===== config.mk =====
export PLATFORM = asap7
export DESIGN_NAME = regfile_pc_sp_flat
export DESIGN_NICKNAME = d
export VERILOG_FILES = /design/src/rtl/regfile_pc_sp_if.sv /design/src/rtl/regfile_pc_sp.sv /design/src/flat_wrapper.sv
export SDC_FILE = /design/constraint.sdc
export NUM_CORES = 1
export LEC_CHECK = 0
export ABC_CLOCK_PERIOD_IN_PS = 366
export BUFFER_PORTS_ARGS = -buffer_cell BUFx2_ASAP7_75t_R
export CORE_UTILIZATION = 30
export CORNER = BC
export DETAILED_ROUTE_END_ITERATION = 16
export GPL_TIMING_DRIVEN = 0
export PLACE_DENSITY = 0.59
export SYNTH_ARGS = -nofsm -noshare
export SYNTH_HDL_FRONTEND = slang
export SYNTH_SLANG_ARGS = --single-unit

===== constraint.sdc =====
# times in ps, capacitances in fF
create_clock -name clk -period 366 [get_ports clk]
set_input_delay 54.9 -clock clk [delete_from_list [all_inputs] [get_ports clk]]
set_output_delay 54.9 -clock clk [all_outputs]
set_load 1 [all_outputs]

===== src/rtl/regfile_pc_sp_if.sv =====
// Decode-side bundle for the tiny16 register file:
// selects, write strobe, PC/SP controls and operand returns.
interface regfile_pc_sp_if #(
  parameter int DATA_W = 16,
  parameter int SEL_W  = 3
);
  logic [SEL_W-1:0]  src_sel;
  logic [SEL_W-1:0]  dst_sel;
  logic              wr_en;
  logic [DATA_W-1:0] wr_data;
  logic              pc_inc;
  logic              pc_load;
  logic [DATA_W-1:0] pc_target;
  logic              sp_push;
  logic              sp_pop;
  logic [DATA_W-1:0] src;
  logic [DATA_W-1:0] dst;
  logic [DATA_W-1:0] pc;
  logic [DATA_W-1:0] sp;
  logic              sp_wrap;

  modport master (
    output src_sel, dst_sel, wr_en, wr_data,
    output pc_inc, pc_load, pc_target,
    output sp_push, sp_pop,
    input  src, dst, pc, sp, sp_wrap
  );

  modport slave (
    input  src_sel, dst_sel, wr_en, wr_data,
    input  pc_inc, pc_load, pc_target,
    input  sp_push, sp_pop,
    output src, dst, pc, sp, sp_wrap
  );
endinterface


===== src/rtl/regfile_pc_sp.sv =====
// tiny16 register file: two comb read ports, one write port,
// PC (inc/load) and SP (push/pop) living inside the GPR array.
module regfile_pc_sp #(
  parameter int                DATA_W = 16,
  parameter int                NREG   = 8,
  parameter int                SEL_W  = 3,
  parameter int                PC_IDX = 0,
  parameter int                SP_IDX = 7,
  parameter logic [DATA_W-1:0] PC_RST = '0,
  parameter logic [DATA_W-1:0] SP_RST = DATA_W'(16'h00FF),
  parameter bit                BYPASS = 1'b0
) (
  input  logic clk,
  input  logic rst,
  regfile_pc_sp_if.slave bus
);

  localparam logic [DATA_W-1:0] ONE = DATA_W'(1);
  localparam logic [SEL_W-1:0]  MAX_SEL = SEL_W'(NREG - 1);
  localparam logic [SEL_W-1:0]  PC_SEL = SEL_W'(PC_IDX);
  localparam logic [SEL_W-1:0]  SP_SEL = SEL_W'(SP_IDX);

  logic [DATA_W-1:0] gpr_q [NREG];
  logic [DATA_W-1:0] gpr_d [NREG];
  logic              wrap_q;
  logic              wrap_d;

  logic              wr_ok;
  logic              wr_pc;
  logic              wr_sp;
  logic [DATA_W-1:0] pc_cur;
  logic [DATA_W-1:0] sp_cur;
  logic [DATA_W-1:0] src_rd;
  logic [DATA_W-1:0] dst_rd;

  assign wr_ok  = bus.wr_en && (bus.dst_sel <= MAX_SEL);
  assign wr_pc  = wr_ok && (bus.dst_sel == PC_SEL);
  assign wr_sp  = wr_ok && (bus.dst_sel == SP_SEL);
  assign pc_cur = gpr_q[PC_IDX];
  assign sp_cur = gpr_q[SP_IDX];

  always_comb begin
    src_rd = '0;
    dst_rd = '0;
    for (int i = 0; i < NREG; i++) begin
      if (bus.src_sel == SEL_W'(i)) src_rd = gpr_q[i];
      if (bus.dst_sel == SEL_W'(i)) dst_rd = gpr_q[i];
    end
    // Forwarding only ever carries wr_data, never PC/SP adjustments
    if (BYPASS && wr_ok) begin
      if (bus.src_sel == bus.dst_sel) src_rd = bus.wr_data;
      dst_rd = bus.wr_data;
    end
  end

  always_comb begin
    gpr_d  = gpr_q;
    wrap_d = 1'b0;
    if (wr_ok) begin
      for (int i = 0; i < NREG; i++) begin
        if (bus.dst_sel == SEL_W'(i)) gpr_d[i] = bus.wr_data;
      end
    end
    if (bus.pc_load) begin
      gpr_d[PC_IDX] = bus.pc_target;
    end else if (!wr_pc && bus.pc_inc) begin
      gpr_d[PC_IDX] = pc_cur + ONE;
    end
    if (!wr_sp && (bus.sp_push ^ bus.sp_pop)) begin
      if (bus.sp_push) begin
        gpr_d[SP_IDX] = sp_cur - ONE;
        wrap_d        = (sp_cur == '0);
      end else begin
        gpr_d[SP_IDX] = sp_cur + ONE;
        wrap_d        = &sp_cur;
      end
    end
  end

  always_ff @(posedge clk or negedge rst) begin
    if (!rst) begin
      for (int i = 0; i < NREG; i++) begin
        gpr_q[i] <= (i == PC_IDX) ? PC_RST :
                    (i == SP_IDX) ? SP_RST : '0;
      end
      wrap_q <= 1'b0;
    end else begin
      gpr_q  <= gpr_d;
      wrap_q <= wrap_d;
    end
  end

  assign bus.src     = src_rd;
  assign bus.dst     = dst_rd;
  assign bus.pc      = pc_cur;
  assign bus.sp      = sp_cur;
  assign bus.sp_wrap = wrap_q;

endmodule


===== src/flat_wrapper.sv =====
// flat-port wrapper written by rule: the top's interface ports become plain ports
module regfile_pc_sp_flat 
#(
  parameter int                DATA_W = 16,
  parameter int                NREG   = 8,
  parameter int                SEL_W  = 3,
  parameter int                PC_IDX = 0,
  parameter int                SP_IDX = 7,
  parameter logic [DATA_W-1:0] PC_RST = '0,
  parameter logic [DATA_W-1:0] SP_RST = DATA_W'(16'h00FF),
  parameter bit                BYPASS = 1'b0
)
  (clk, rst, bus_src_sel, bus_dst_sel, bus_wr_en, bus_wr_data, bus_pc_inc, bus_pc_load, bus_pc_target, bus_sp_push, bus_sp_pop, bus_src, bus_dst, bus_pc, bus_sp, bus_sp_wrap);
  regfile_pc_sp_if #(.DATA_W(DATA_W), .SEL_W(SEL_W)) bus_i ();
  input  logic clk;
  input  logic rst;
  input wire logic [$bits(bus_i.src_sel)-1:0] bus_src_sel;
  input wire logic [$bits(bus_i.dst_sel)-1:0] bus_dst_sel;
  input wire logic [$bits(bus_i.wr_en)-1:0] bus_wr_en;
  input wire logic [$bits(bus_i.wr_data)-1:0] bus_wr_data;
  input wire logic [$bits(bus_i.pc_inc)-1:0] bus_pc_inc;
  input wire logic [$bits(bus_i.pc_load)-1:0] bus_pc_load;
  input wire logic [$bits(bus_i.pc_target)-1:0] bus_pc_target;
  input wire logic [$bits(bus_i.sp_push)-1:0] bus_sp_push;
  input wire logic [$bits(bus_i.sp_pop)-1:0] bus_sp_pop;
  output wire logic [$bits(bus_i.src)-1:0] bus_src;
  output wire logic [$bits(bus_i.dst)-1:0] bus_dst;
  output wire logic [$bits(bus_i.pc)-1:0] bus_pc;
  output wire logic [$bits(bus_i.sp)-1:0] bus_sp;
  output wire logic [$bits(bus_i.sp_wrap)-1:0] bus_sp_wrap;
  assign bus_i.src_sel = bus_src_sel;
  assign bus_i.dst_sel = bus_dst_sel;
  assign bus_i.wr_en = bus_wr_en;
  assign bus_i.wr_data = bus_wr_data;
  assign bus_i.pc_inc = bus_pc_inc;
  assign bus_i.pc_load = bus_pc_load;
  assign bus_i.pc_target = bus_pc_target;
  assign bus_i.sp_push = bus_sp_push;
  assign bus_i.sp_pop = bus_sp_pop;
  assign bus_src = bus_i.src;
  assign bus_dst = bus_i.dst;
  assign bus_pc = bus_i.pc;
  assign bus_sp = bus_i.sp;
  assign bus_sp_wrap = bus_i.sp_wrap;
  regfile_pc_sp #(.DATA_W(DATA_W), .NREG(NREG), .SEL_W(SEL_W), .PC_IDX(PC_IDX), .SP_IDX(SP_IDX), .PC_RST(PC_RST), .SP_RST(SP_RST), .BYPASS(BYPASS)) u_core (.clk(clk), .rst(rst), .bus(bus_i));
endmodule

---- Word-level counts from Yosys, hierarchy flattened ----
Index checks and enable logic that the tools add are counted.
cells by class
  add/subtract/negate cells ............... 3
  equal/unequal tests ..................... 14
  mux-type cells .......................... 31
  bitwise operators ....................... 1
  reduce and logical (&&, ||, !) cells .... 22
operator list
  kind                   number
  $mux 16                28
  $mux 128               1
  $add 16x1->16 const B  2
  $eq 3x3->1 const B     8
  $logic_not 16->1       1
  $reduce_and 16->1      1
  $reduce_and 2->1       8
  $sub 16x1->16 const B  1
  $eq 3x2->1 const B     4
  $eq 3x1->1 const B     2
  $logic_not 3->1        2
  $reduce_bool 3->1      2
  $logic_and 1x1->1      4
  $reduce_bool 2->1      2
  $logic_not 1->1        2
  $mux 1                 2
  $xor 1x1->1            1
word-level totals
  register bits after elaboration ......... 129
  bits of input ports ..................... 45
  output and inout port bits .............. 65
  word-level logic and storage cells ...... 80

---- Depth between registers and ports, before layout ----
Gate-level depths: netlist (run 1).
  depth in word-level cells ............... 9
  depth in mapped cells ................... 10
  mapped depth without buffers ............ 9

---- Worst setup path after synthesis (run 1) ----
No wires, ideal clock.
  path type ............................... register to register
  start ................................... reg u_core.gpr_q, in the netlist u_core.bus.sp[1]
  end ..................................... reg u_core.gpr_q, in the netlist u_core.bus.sp[14]
  setup time .............................. 14.9 ps
  arrival time ............................ 261.2 ps
  required time ........................... 351.1 ps
  slack ................................... 89.9 ps
  stages on the path, launching flop included .. 10
  buffers on the path ..................... 0
  clock period less this slack ............ 276.1 ps
  cell sequence ........................... DFFASRHQNx1 > INVx1 > FAx1 > OR3x1 > OR3x1 > OR4x1 > AO21x1 > OR4x1 > NAND2x1 > AO221x1
on the way
  word-level cells in the longest chain between the ends .. 3
  elaborated cells between the ends (all ways) .. 4
  those cells by class .................... 2 x add/sub; 2 x mux
RTL lines
  item                                                   RTL line                                  text
  start: declaration                                     regfile_pc_sp.sv:23                       logic [DATA_W-1:0] gpr_q [NREG];
  start signal: indexed assignment                       regfile_pc_sp.sv:83                       gpr_q[i] <= (i == PC_IDX) ? PC_RST :
  start signal: assignment                               regfile_pc_sp.sv:88                       gpr_q <= gpr_d;
  $add 16x1->16 / $sub 16x1->16 (equally long branches)  regfile_pc_sp.sv:74, regfile_pc_sp.sv:71
  $mux 16 *                                              regfile_pc_sp.sv:70                       if (bus.sp_push) begin
  $mux 16 *                                              regfile_pc_sp.sv:69                       if (!wr_sp && (bus.sp_push ^ bus.sp_pop)) begin
Every way passes the cells marked *; elsewhere a longest branch is shown, timed or not.
A chain may end at the register's enable or synchronous reset.

---- Final worst setup path (run 1) ----
  start ................................... in bus_dst_sel[1]
  end ..................................... out bus_dst[6]
on the way
  word-level cells in the longest chain between the ends .. 9
  elaborated cells between the ends (all ways) .. 16
  those cells by class .................... 7 x eq/ne; 8 x mux; 1 x reduce/logical
RTL lines
  item                  RTL line             text
  start: declaration    flat_wrapper.sv:18   input wire logic [$bits(bus_i.dst_sel)-1:0] bus_dst_sel;
  $logic_not 3->1       regfile_pc_sp.sv:47  if (bus.dst_sel == SEL_W'(i)) dst_rd = gpr_q[i];
  $mux 16 (7 in a row)  regfile_pc_sp.sv:47
  $mux 16 *             regfile_pc_sp.sv:47
  end: declaration      flat_wrapper.sv:27   output wire logic [$bits(bus_i.dst)-1:0] bus_dst;
Marked as above.

==> run metrics, run 1 <==
post-CTS sizing=0; Fin Setup TNS=0 ps; GRT overflow=0; ANT nets after route=0; Pre-antenna DRT Iters=4; largest net degree at the start of global routing=between 50 and 60; die area=a little over 500 sq um; Mapped Area=125.2 sq um; max layer used=M5; Max Freq=3.237 GHz; WL M2=1567 um; PD cells=15250 mW/mm^2; hold crit path type=in2reg; leakage=73.11 nW; status=completed; FF+latch area=48.90 sq um; YS warnings=1; Vias per Instance=between 8 and 9; WS Path Type=in2out; CTS tree=built; synth unique cells=35; slowest stage cell, crit path=BUFx2; skew final=between 3 and 4 ps; worst hold margin=approximately 4.5 ps; CTS root buf=BUFx4; Worst-Margin Slew=94.89 ps; Worst-path clk slew=12 ps; Top Family by Delay on Critical Path=buffers and inverters; Final setup viols=0; Required @ worst endpoint=between 300 and 400 ps; routed wl M4=514 um; post-DP HPWL=around 3000 um; core area=412.3 sq um; area growth from synthesis to layout=19.05%; Worst setup SP type=input pin; fin crit period=308.9 ps; CP dominant cell by count=BUFx2; clock latency on the worst-skew pair=64 ps; n_diodes=0; crit end category=output port; Mean Syn Cell Area=0.1379 sq um; die width=about 22 um; Routed wire per std cell=3.170 um; fin crit share=0.8441; share of cells above drive strength 1=0.2934; Seq/Total Area, Yosys=0.3907; flop2flop setup slack=59 ps; H-tree levels=4; DRC violations left=0; initial core utilization=0.3036; max incr delay on CP=42 ps; fillers=2094; first-pass GRT wire length=5982 um; gr usage total=0.09957; port bufs=between 100 and 150; row count=75; VDD IR max=3.901 mV; CP Cell Sequence=BUFx2 -> INVx1 -> OR3x1 -> BUFx2 -> BUFx2 -> OAI22x1 -> OR4x1 -> BUFx2; Yosys reg bits=about 130; Worst slew margin=0.7035; RSZ-0062 raised after global routing=false; DR iter-0 viols=266; area taken by multi-input logic gates=65.13 sq um; worst path arrival time=254 ps; vias=10820; Post-Route WL=4203 um; Final Max Slew Viols=0; # IOs=110; Final Hold Fails=0; worst path bufs/invs=5; CTS sink cnt=129; max-cap violation count=0; cts bufs inserted=17; critical path fanouts, max=10; vias in the first global route=9242; nets=1209; Placer Congestion=0.6147; Clock Path Buffers=2; Die H=22.43 um; routed wl M3=1984 um; Post-Syn Instances=908
cell usage after synthesis, drive strengths merged:
cell type,number,area share
AND2,13,0.0091
AND3,20,0.014
AND4,17,0.014
AND5,5,0.0047
AO21,125,0.087
AO22,10,0.010
AO221,5,0.0058
AO222,1,0.0014
AO32,6,0.0056
AOI21,1,0.00093
BUF,119,0.070
DFFASRHQN,129,0.39
FA,1,0.0016
INV,53,0.019
NAND2,18,0.013
NOR2,103,0.072
NOR3,1,0.0013
OA21,27,0.022
OA211,4,0.0037
OA22,5,0.0058
OA222,2,0.0028
OAI21,8,0.0075
OAI22,120,0.14
OR2,13,0.0091
OR3,34,0.024
OR4,39,0.032
OR5,8,0.0075
TIEHI,1,0.00035
XNOR2,19,0.024
XOR2,1,0.0013
where the power goes:
part | switching, W | total, W | leakage [nW] | internal (W)
registers | 0.000171 | 0.000798 | 15.0 | 0.000627
logic | 0.000422 | 0.000856 | 53.1 | 0.000434
clock network | 0.000232 | 0.000618 | 5.03 | 0.000386
metrics by stage:
step	setup slack, ps	power (W)	area, sq um	util	instances
after CTS	59.99	0.002271	149.0	0.3615	1326
final	57.08	0.002272	149.0	0.3615	1326
after global placement	62.76	0.001651	142.8	0.3464	1291
after floorplan	89.90	0.001430	130.8	-	1036
after detailed placement	62.61	0.001656	143.5	0.3480	1293
after global routing	48.05	0.002338	149.0	0.3615	1326
state kept, by name (all words and copies together), names as in the netlist:
name	flops
u_core.bus.pc	16
u_core.bus.sp	16
u_core.bus.sp_wrap	1
u_core.gpr_q	96
worst paths after layout:
check	startpoint	to	depth (start not counted)
max reg2reg	u_core.bus.sp[1]$_DFFE_PN1P_	u_core.bus.sp[14]$_DFFE_PN0P_	9
max	bus_dst_sel[1]	bus_dst[6]	8
max in group asynchronous	rst	u_core.gpr_q[109]$_DFFE_PN0P_	3
min reg2reg	u_core.bus.pc[12]$_DFFE_PN0P_	u_core.bus.pc[12]$_DFFE_PN0P_	2
min in group asynchronous	rst	u_core.bus.sp[15]$_DFFE_PN0P_	2
min	bus_pc_target[0]	u_core.bus.pc[0]$_DFFE_PN0P_	2
cells by family (layout without fill, tap and decap cells):
family	after synthesis	in the layout	share of synthesized area
AO/OA/AOI/OAI	314	314	0.2933
adder cells (fa/ha/maj)	1	1	0.001631
other	1	129	0.0003494
buffers and inverters	172	312	0.08864
flip-flops	129	129	0.3907
AND/OR/NAND/NOR	271	271	0.1997
XOR/XNOR	20	20	0.02574
placed cells by master, fill, tap and decap left out, drive strengths merged:
master,count
AND2,13
AND3,20
AND4,17
AND5,5
AO21,125
AO22,10
AO221,5
AO222,1
AO32,6
AOI21,1
BUF,254
DFFASRHQN,129
FA,1
INV,58
NAND2,18
NOR2,103
NOR3,1
OA21,27
OA211,4
OA22,5
OA222,2
OAI21,8
OAI22,120
OR2,13
OR3,34
OR4,39
OR5,8
TIEHI,129
XNOR2,19
XOR2,1
routing by layer:
metal / GRT usage / vias to the layer above
M4: 0.02696 / 109
M1: - / 3629
M2: 0.2398 / 6107
M5: 0.02624 / 0
M3: 0.1943 / 975
M6: 0 / 0
M7: 0 / -
area by class of cell:
class,instances,area share
multi-input combinational,606,0.4371
sequential,129,0.3282
buffer,119,0.05890
timing repair buffer,108,0.05626
tie,129,0.03787
clock buffer,27,0.03386
tap,150,0.02935
inverter,53,0.01556
clock inverter,5,0.002935
worst register-to-register path, delay by kind of cell, from the launching register on:
| kind | cells | stage delay, ps |
|---|---|---|
| AOI/OAI and AO/OA | 2 | 38 |
| adders and majority gates | 1 | 38 |
| DFF | 1 | 62 |
| and+or+nand+nor | 5 | 127 |
| buffers and inverters | 1 | 27 |
what timing repair did:
action                                  CTS  global route
hold endpoints to repair                  1             0
setup buffers                             0             0
hold buffers                              1             0
endpoints found under the setup margin    0             0
Power figures use the tool's default switching activity.
==> run 2: changes to the inputs <==
--- a/config.mk
+++ b/config.mk
@@ -5,13 +5,13 @@
 export SDC_FILE = /design/constraint.sdc
 export NUM_CORES = 1
 export LEC_CHECK = 0
-export ABC_CLOCK_PERIOD_IN_PS = 366
+export ABC_CLOCK_PERIOD_IN_PS = 273
 export BUFFER_PORTS_ARGS = -buffer_cell BUFx2_ASAP7_75t_R
 export CORE_UTILIZATION = 30
 export CORNER = BC
 export DETAILED_ROUTE_END_ITERATION = 16
 export GPL_TIMING_DRIVEN = 0
-export PLACE_DENSITY = 0.59
+export PLACE_DENSITY = 0.61
 export SYNTH_ARGS = -nofsm -noshare
 export SYNTH_HDL_FRONTEND = slang
 export SYNTH_SLANG_ARGS = --single-unit
==> constraint.sdc (replaced) <==
# times in ps, capacitances in fF
create_clock -name clk -period 273 [get_ports clk]
set_input_delay 40.95 -clock clk [delete_from_list [all_inputs] [get_ports clk]]
set_output_delay 40.95 -clock clk [all_outputs]
set_load 1 [all_outputs]
==> run 2 against run 1 <==
Effect of this change:
- clock power increased by 25%
- core utilization increased by 0.37 points
- first-iteration DRC count increased by 36%
- largest power group unchanged
- critical path type unchanged
- sequential power increased by 33%
- clock-buffer cell count decreased by 3
- sequential share of layout area decreased by 0.34 points
- design area increased by 1.0%
- register-to-register slack got worse by 54 ps
- global-route usage decreased by 0.12 points
==> run metrics, run 2 (synthesis results as in run 1) <==
status=completed; area growth from synthesis to layout=20.28%; VDD IR max=around 6.9 mV; highest-count cells in the layout ignoring fill and taps=219 x BUFx2, 129 x DFFASRHQNx1, 129 x TIEHIx1; Placed Instance Area=143.5 sq um; gr usage total=0.09835; max FFs per register=96; CTS sink cnt=129; cts bufs inserted=17; Clock Path Buffers=2; crit end category=output port; worst path bufs/invs=5; leakage=74.70 nW; core area=~400 sq um; first-pass GRT wire length=roughly 6000 um; Final setup viols=0; slowest stage cell, crit path=BUFx3; n_diodes=0; die width=approximately 22 um; max incr delay on CP=33 ps; worst r2r path cells=9; port bufs=105; Die H=22.43 um; Post-Route WL=4167 um; Worst setup SP type=input pin; Placer Congestion=just over 0.6; GRT overflow=0; # IOs=110; Reg with most FFs=u_core.gpr_q; Worst slew margin=0.6486; Worst-Margin Slew=between 100 and 150 ps; vias in the first global route=9453; WS Path Type=in2out; initial core utilization=0.3036; share of cells above drive strength 1=0.3071; die area=502.9 sq um; DR iter-0 viols=362; fin crit period=270.2 ps; FF+latch area=48.90 sq um; commonest non-fill, non-tap cell in the layout=BUFx2; critical path fanouts, max=10; Routed wire per std cell=3.098 um; Required @ worst endpoint=232 ps; DRC violations left=0; Final Max Slew Viols=0; Hold Crit Depth=3; CP dominant cell by count=BUFx2; worst path arrival time=~230 ps; PD cells=around 20000 mW/mm^2; clock latency on the worst-skew pair=about 62 ps; fillers=2038; fin crit share=0.9899; vias=between 10000 and 15000; CP Cell Sequence=BUFx2 -> INVx1 -> OR3x1 -> BUFx2 -> BUFx3 -> OAI22x1 -> OR4x1 -> BUFx2; Max Freq=about 3.7 GHz; H-tree levels=4; ANT nets after route=0; post-DP HPWL=3038 um; Top Family by Delay on Critical Path=buffers and inverters; path length in cells of the critical path=8; hold crit path type=in2reg; CTS tree=built; largest net degree at the start of global routing=60; area taken by multi-input logic gates=65.13 sq um; Worst-path clk slew=12 ps; Final Cell Area=150.6 sq um; nets=1229; Vias per Instance=8.146; Pre-antenna DRT Iters=4; CTS root buf=BUFx4; Final Hold Fails=0; worst hold margin=3.651 ps; row count=75; skew final=approximately 3.3 ps; max-cap violation count=0
-- run 2: cell types whose count changed in the layout (fill, tap and decap cells not counted), sizes merged --
cell / delta
INV: +2
BUF: +17
-- run 2: cell type report --
type / count / area share
Multi-Input combinational cell: 606 / 0.4326
Sequential cell: 129 / 0.3248
Timing Repair Buffer: 129 / 0.06740
Buffer: 118 / 0.05917
Tie cell: 129 / 0.03748
Clock buffer: 24 / 0.02992
Tap cell: 150 / 0.02905
Inverter: 53 / 0.01569
Clock inverter: 7 / 0.003874
-- run 2: worst paths after layout --
path                                                    start                       endpoint  slack, ps
worst min register to register  u_core.bus.pc[12]$_DFFE_PN0P_  u_core.bus.pc[12]$_DFFE_PN0P_         54
max in group asynchronous                                 rst  u_core.gpr_q[107]$_DFFE_PN0P_        147
worst min-delay path                         bus_pc_target[3]   u_core.bus.pc[3]$_DFFE_PN0P_          4
worst max register to register   u_core.bus.pc[0]$_DFFE_PN0P_  u_core.bus.pc[14]$_DFFE_PN0P_          5
min in group asynchronous                                 rst  u_core.bus.sp[10]$_DFFE_PN0P_         10
worst max-delay path                           bus_dst_sel[1]                     bus_dst[6]          3
-- run 2: metal layers --
layer	GRT usage	vias to the layer above	routed length (um)
M1	-	3668	-
M2	0.2343	6118	1464
M3	0.1957	1062	1988
M4	0.02619	107	573
M5	0.02401	2	136
M6	0	0	3
M7	0	-	0
-- run 2: per-stage QoR --
step	utilization	setup slack [ps]	TNS (ps)	total power (W)	std cells
final	0.3652	2.753	0	0.003033	1345
after global routing	0.3652	-0.3818	-0.3818	0.003123	1345
after CTS	0.3628	-1.987	-1.987	0.003010	1335
after detailed placement	0.3480	-26.50	-65.93	0.002217	1293
after global placement	0.3464	-24.08	-77.55	0.002213	1291
after floorplan	-	0.1009	0	0.001916	1036
-- run 2: what timing repair did --
item,in CTS,in global routing
resized for setup,7,7
setup buffers,7,9
hold buffers,5,1
endpoints found under the hold margin,30,1
setup endpoints to repair,13,15
pin swaps,2,8
-- run 2: report_power, final --
part,internal (W),switching [W],total (W)
clock,0.000467,0.000307,0.000774
sequential,0.000840,0.000218,0.00106
combinational,0.000616,0.000584,0.00120
total,0.00192,0.00111,0.00303
-- run 2: tightest hold or removal path, cell delays in order --
cell and delay, ps:
BUFx2 10, AO22x1 14, AO21x1 12
==> run 3: changes to the inputs <==
--- a/config.mk
+++ b/config.mk
@@ -7,6 +7,7 @@
 export LEC_CHECK = 0
 export ABC_CLOCK_PERIOD_IN_PS = 273
 export BUFFER_PORTS_ARGS = -buffer_cell BUFx2_ASAP7_75t_R
+export CORE_ASPECT_RATIO = 1.1
 export CORE_UTILIZATION = 30
 export CORNER = BC
 export DETAILED_ROUTE_END_ITERATION = 16
==> run 3 against run 2 <==
Effect of this change:
- combinational power about the same
- register-to-register slack about the same
- global-route usage is 0.11 points lower
- sequential cell count is the same
- non-clock buffer count grew 11
- via count fell by 0.95%
- worst hold slack lost 3.2 ps
- final cell count rose by 1.5%
- highest routed layer is now M7
==> run metrics, run 3 (synthesis results as in run 1) <==
Worst-path clk slew=10 ps; Fin Setup TNS=0 ps; CTS root buf=BUFx8; Worst slew margin=0.6008; CTS sink cnt=129; worst path bufs/invs=5; max layer used=M7; Final setup viols=0; port bufs=roughly 110; vias in the first global route=about 9000; cts bufs inserted=17; clock latency on the worst-skew pair=65 ps; Die H=23.42 um; Vias per Instance=roughly 8.0; first-pass GRT wire length=slightly below 6000 um; RSZ-0062 raised after global routing=true; vias=10850; CP Cell Sequence=BUFx2 -> INVx1 -> OR3x1 -> BUFx2 -> BUFx3 -> OAI22x1 -> OR4x1 -> BUFx2; post-DP HPWL=3024 um; DR iter-0 viols=265; # IOs=110; max-cap violation count=0; core area=414.7 sq um; WL M2=1454 um; area growth from synthesis to layout=22.63%; Reg with most FFs=u_core.gpr_q; routed wl M3=2044 um; CTS tree=built; post-layout util=0.3702; Pre-antenna DRT Iters=5; ANT nets after route=0; Routed wire per std cell=3.037 um; fin crit share=0.9912; WS Path Type=in2out; routed wl M4=~530 um; row count=79; hold crit path type=in2async; commonest non-fill, non-tap cell in the layout=BUFx2; slowest stage cell, crit path=BUFx3; fin crit period=270.6 ps; share of cells above drive strength 1=0.3132; CP dominant cell by count=BUFx2; highest-count cells in the layout ignoring fill and taps=229 x BUFx2, 129 x DFFASRHQNx1, 129 x TIEHIx1; initial core utilization=0.3019; Worst-Margin Slew=127.7 ps; status=completed; Max Freq=between 3 and 4 GHz; max FFs per register=96; H-tree levels=4; critical path launch point=bus_dst_sel[2]; VDD IR max=7.600 mV; n_diodes=0; Final Max Slew Viols=0; Final Hold Fails=0; Required @ worst endpoint=232 ps; critical path fanouts, max=10; Final Total Pwr=0.003299 W; leakage=77.23 nW; Placer Congestion=0.6168; Placed Instance Area=143.7 sq um; worst path arrival time=between 200 and 250 ps; PD cells=~21000 mW/mm^2; Top Family by Delay on Critical Path=buffers and inverters; Clock Path Buffers=2; skew final=6.022 ps; die width=21.48 um; nets=1240; Worst setup SP type=input pin; crit end category=output port; max incr delay on CP=32 ps; fillers=~2100; DRC violations left=0; Reg2Reg Launch Point=u_core.bus.pc[0]$_DFFE_PN0P_; Post-Route WL=4146 um; GRT overflow=0; largest net degree at the start of global routing=57; gr usage total=0.09723; Final Cell Area=153.5 sq um; die area=503.0 sq um
run 3: cell count changes in the layout (fill, tap and decap cells not counted):
| cell | before | now |
|---|---|---|
| BUFx4 | 1 | 0 |
| BUFx16f | 2 | 18 |
| INVx3 | 3 | 6 |
| BUFx2 | 219 | 229 |
| INVx4 | 3 | 1 |
| BUFx12 | 2 | 3 |
| INVx2 | 3 | 2 |
| BUFx10 | 16 | 0 |
| INVx5 | 1 | 4 |
| BUFx8 | 3 | 1 |
| INVx1 | 50 | 51 |
run 3: area by class of cell:
type	instances	area [sq um]	area share
tie cells	129	5.642	0.03676
plain buffers	118	8.908	0.05804
inverters	53	2.347	0.01529
multi-input cells	606	65.13	0.4243
flip-flops and latches	129	48.90	0.3186
clock inverters	11	0.9331	0.006079
well taps	158	4.607	0.03002
clock buffers	21	6.080	0.03961
repair buffers	140	10.95	0.07133
run 3: repair_timing:
item                                    in CTS  in global routing
hold buffers                                17                  0
setup buffers                                8                  8
hold endpoints to repair                    62                  0
resized for setup                            7                  6
pin swaps                                    2                  3
endpoints found under the setup margin      15                 13
run 3: metal layers:
layer / global-route usage / up-vias
M7: 0.0004405 / -
M6: 0 / 2
M5: 0.02437 / 4
M4: 0.02662 / 120
M3: 0.1941 / 921
M2: 0.2297 / 6115
M1: - / 3691
run 3: worst reg2reg max path, delay by kind of cell (launching register included):
family,cells,stage delay (ps)
flops,1,41
xor+xnor,1,17
simple gates,3,106
buf+inv,2,33
compound gates,3,66
run 3: power by group:
| group | switching [W] | internal, W | total, W | leakage, nW |
|---|---|---|---|---|
| combinational | 0.000583 | 0.000619 | 0.00120 | 55.5 |
| sequential | 0.000220 | 0.000842 | 0.00106 | 15.0 |
| clock | 0.000371 | 0.000664 | 0.00104 | 6.78 |
| total | 0.00117 | 0.00212 | 0.00330 | 77.2 |
run 3: metrics by stage:
stage / hold WS [ps] / instances / setup WS, ps
after floorplan: 15.16 / 1036 / 0.1009
after global placement: 54.13 / 1299 / -22.01
after detailed placement: 54.99 / 1301 / -23.94
after CTS: 0.1294 / 1357 / -4.624
after global routing: 1.735 / 1365 / -2.899
final: 0.4186 / 1365 / 2.407
run 3: worst paths after layout:
kind / endpoint / slack [ps] / cells after the start
worst max register to register: u_core.bus.pc[14]$_DFFE_PN0P_ / 4 / 9
max in group asynchronous: u_core.bus.pc[11]$_DFFE_PN0P_ / 183 / 3
min in group clk: u_core.gpr_q[68]$_DFFE_PN0P_ / 5 / 2
worst max-delay path: bus_dst[6] / 2 / 8
worst min-delay path: u_core.bus.sp[15]$_DFFE_PN0P_ / 0.4 / 2
worst min register to register: u_core.bus.pc[12]$_DFFE_PN0P_ / 55 / 2
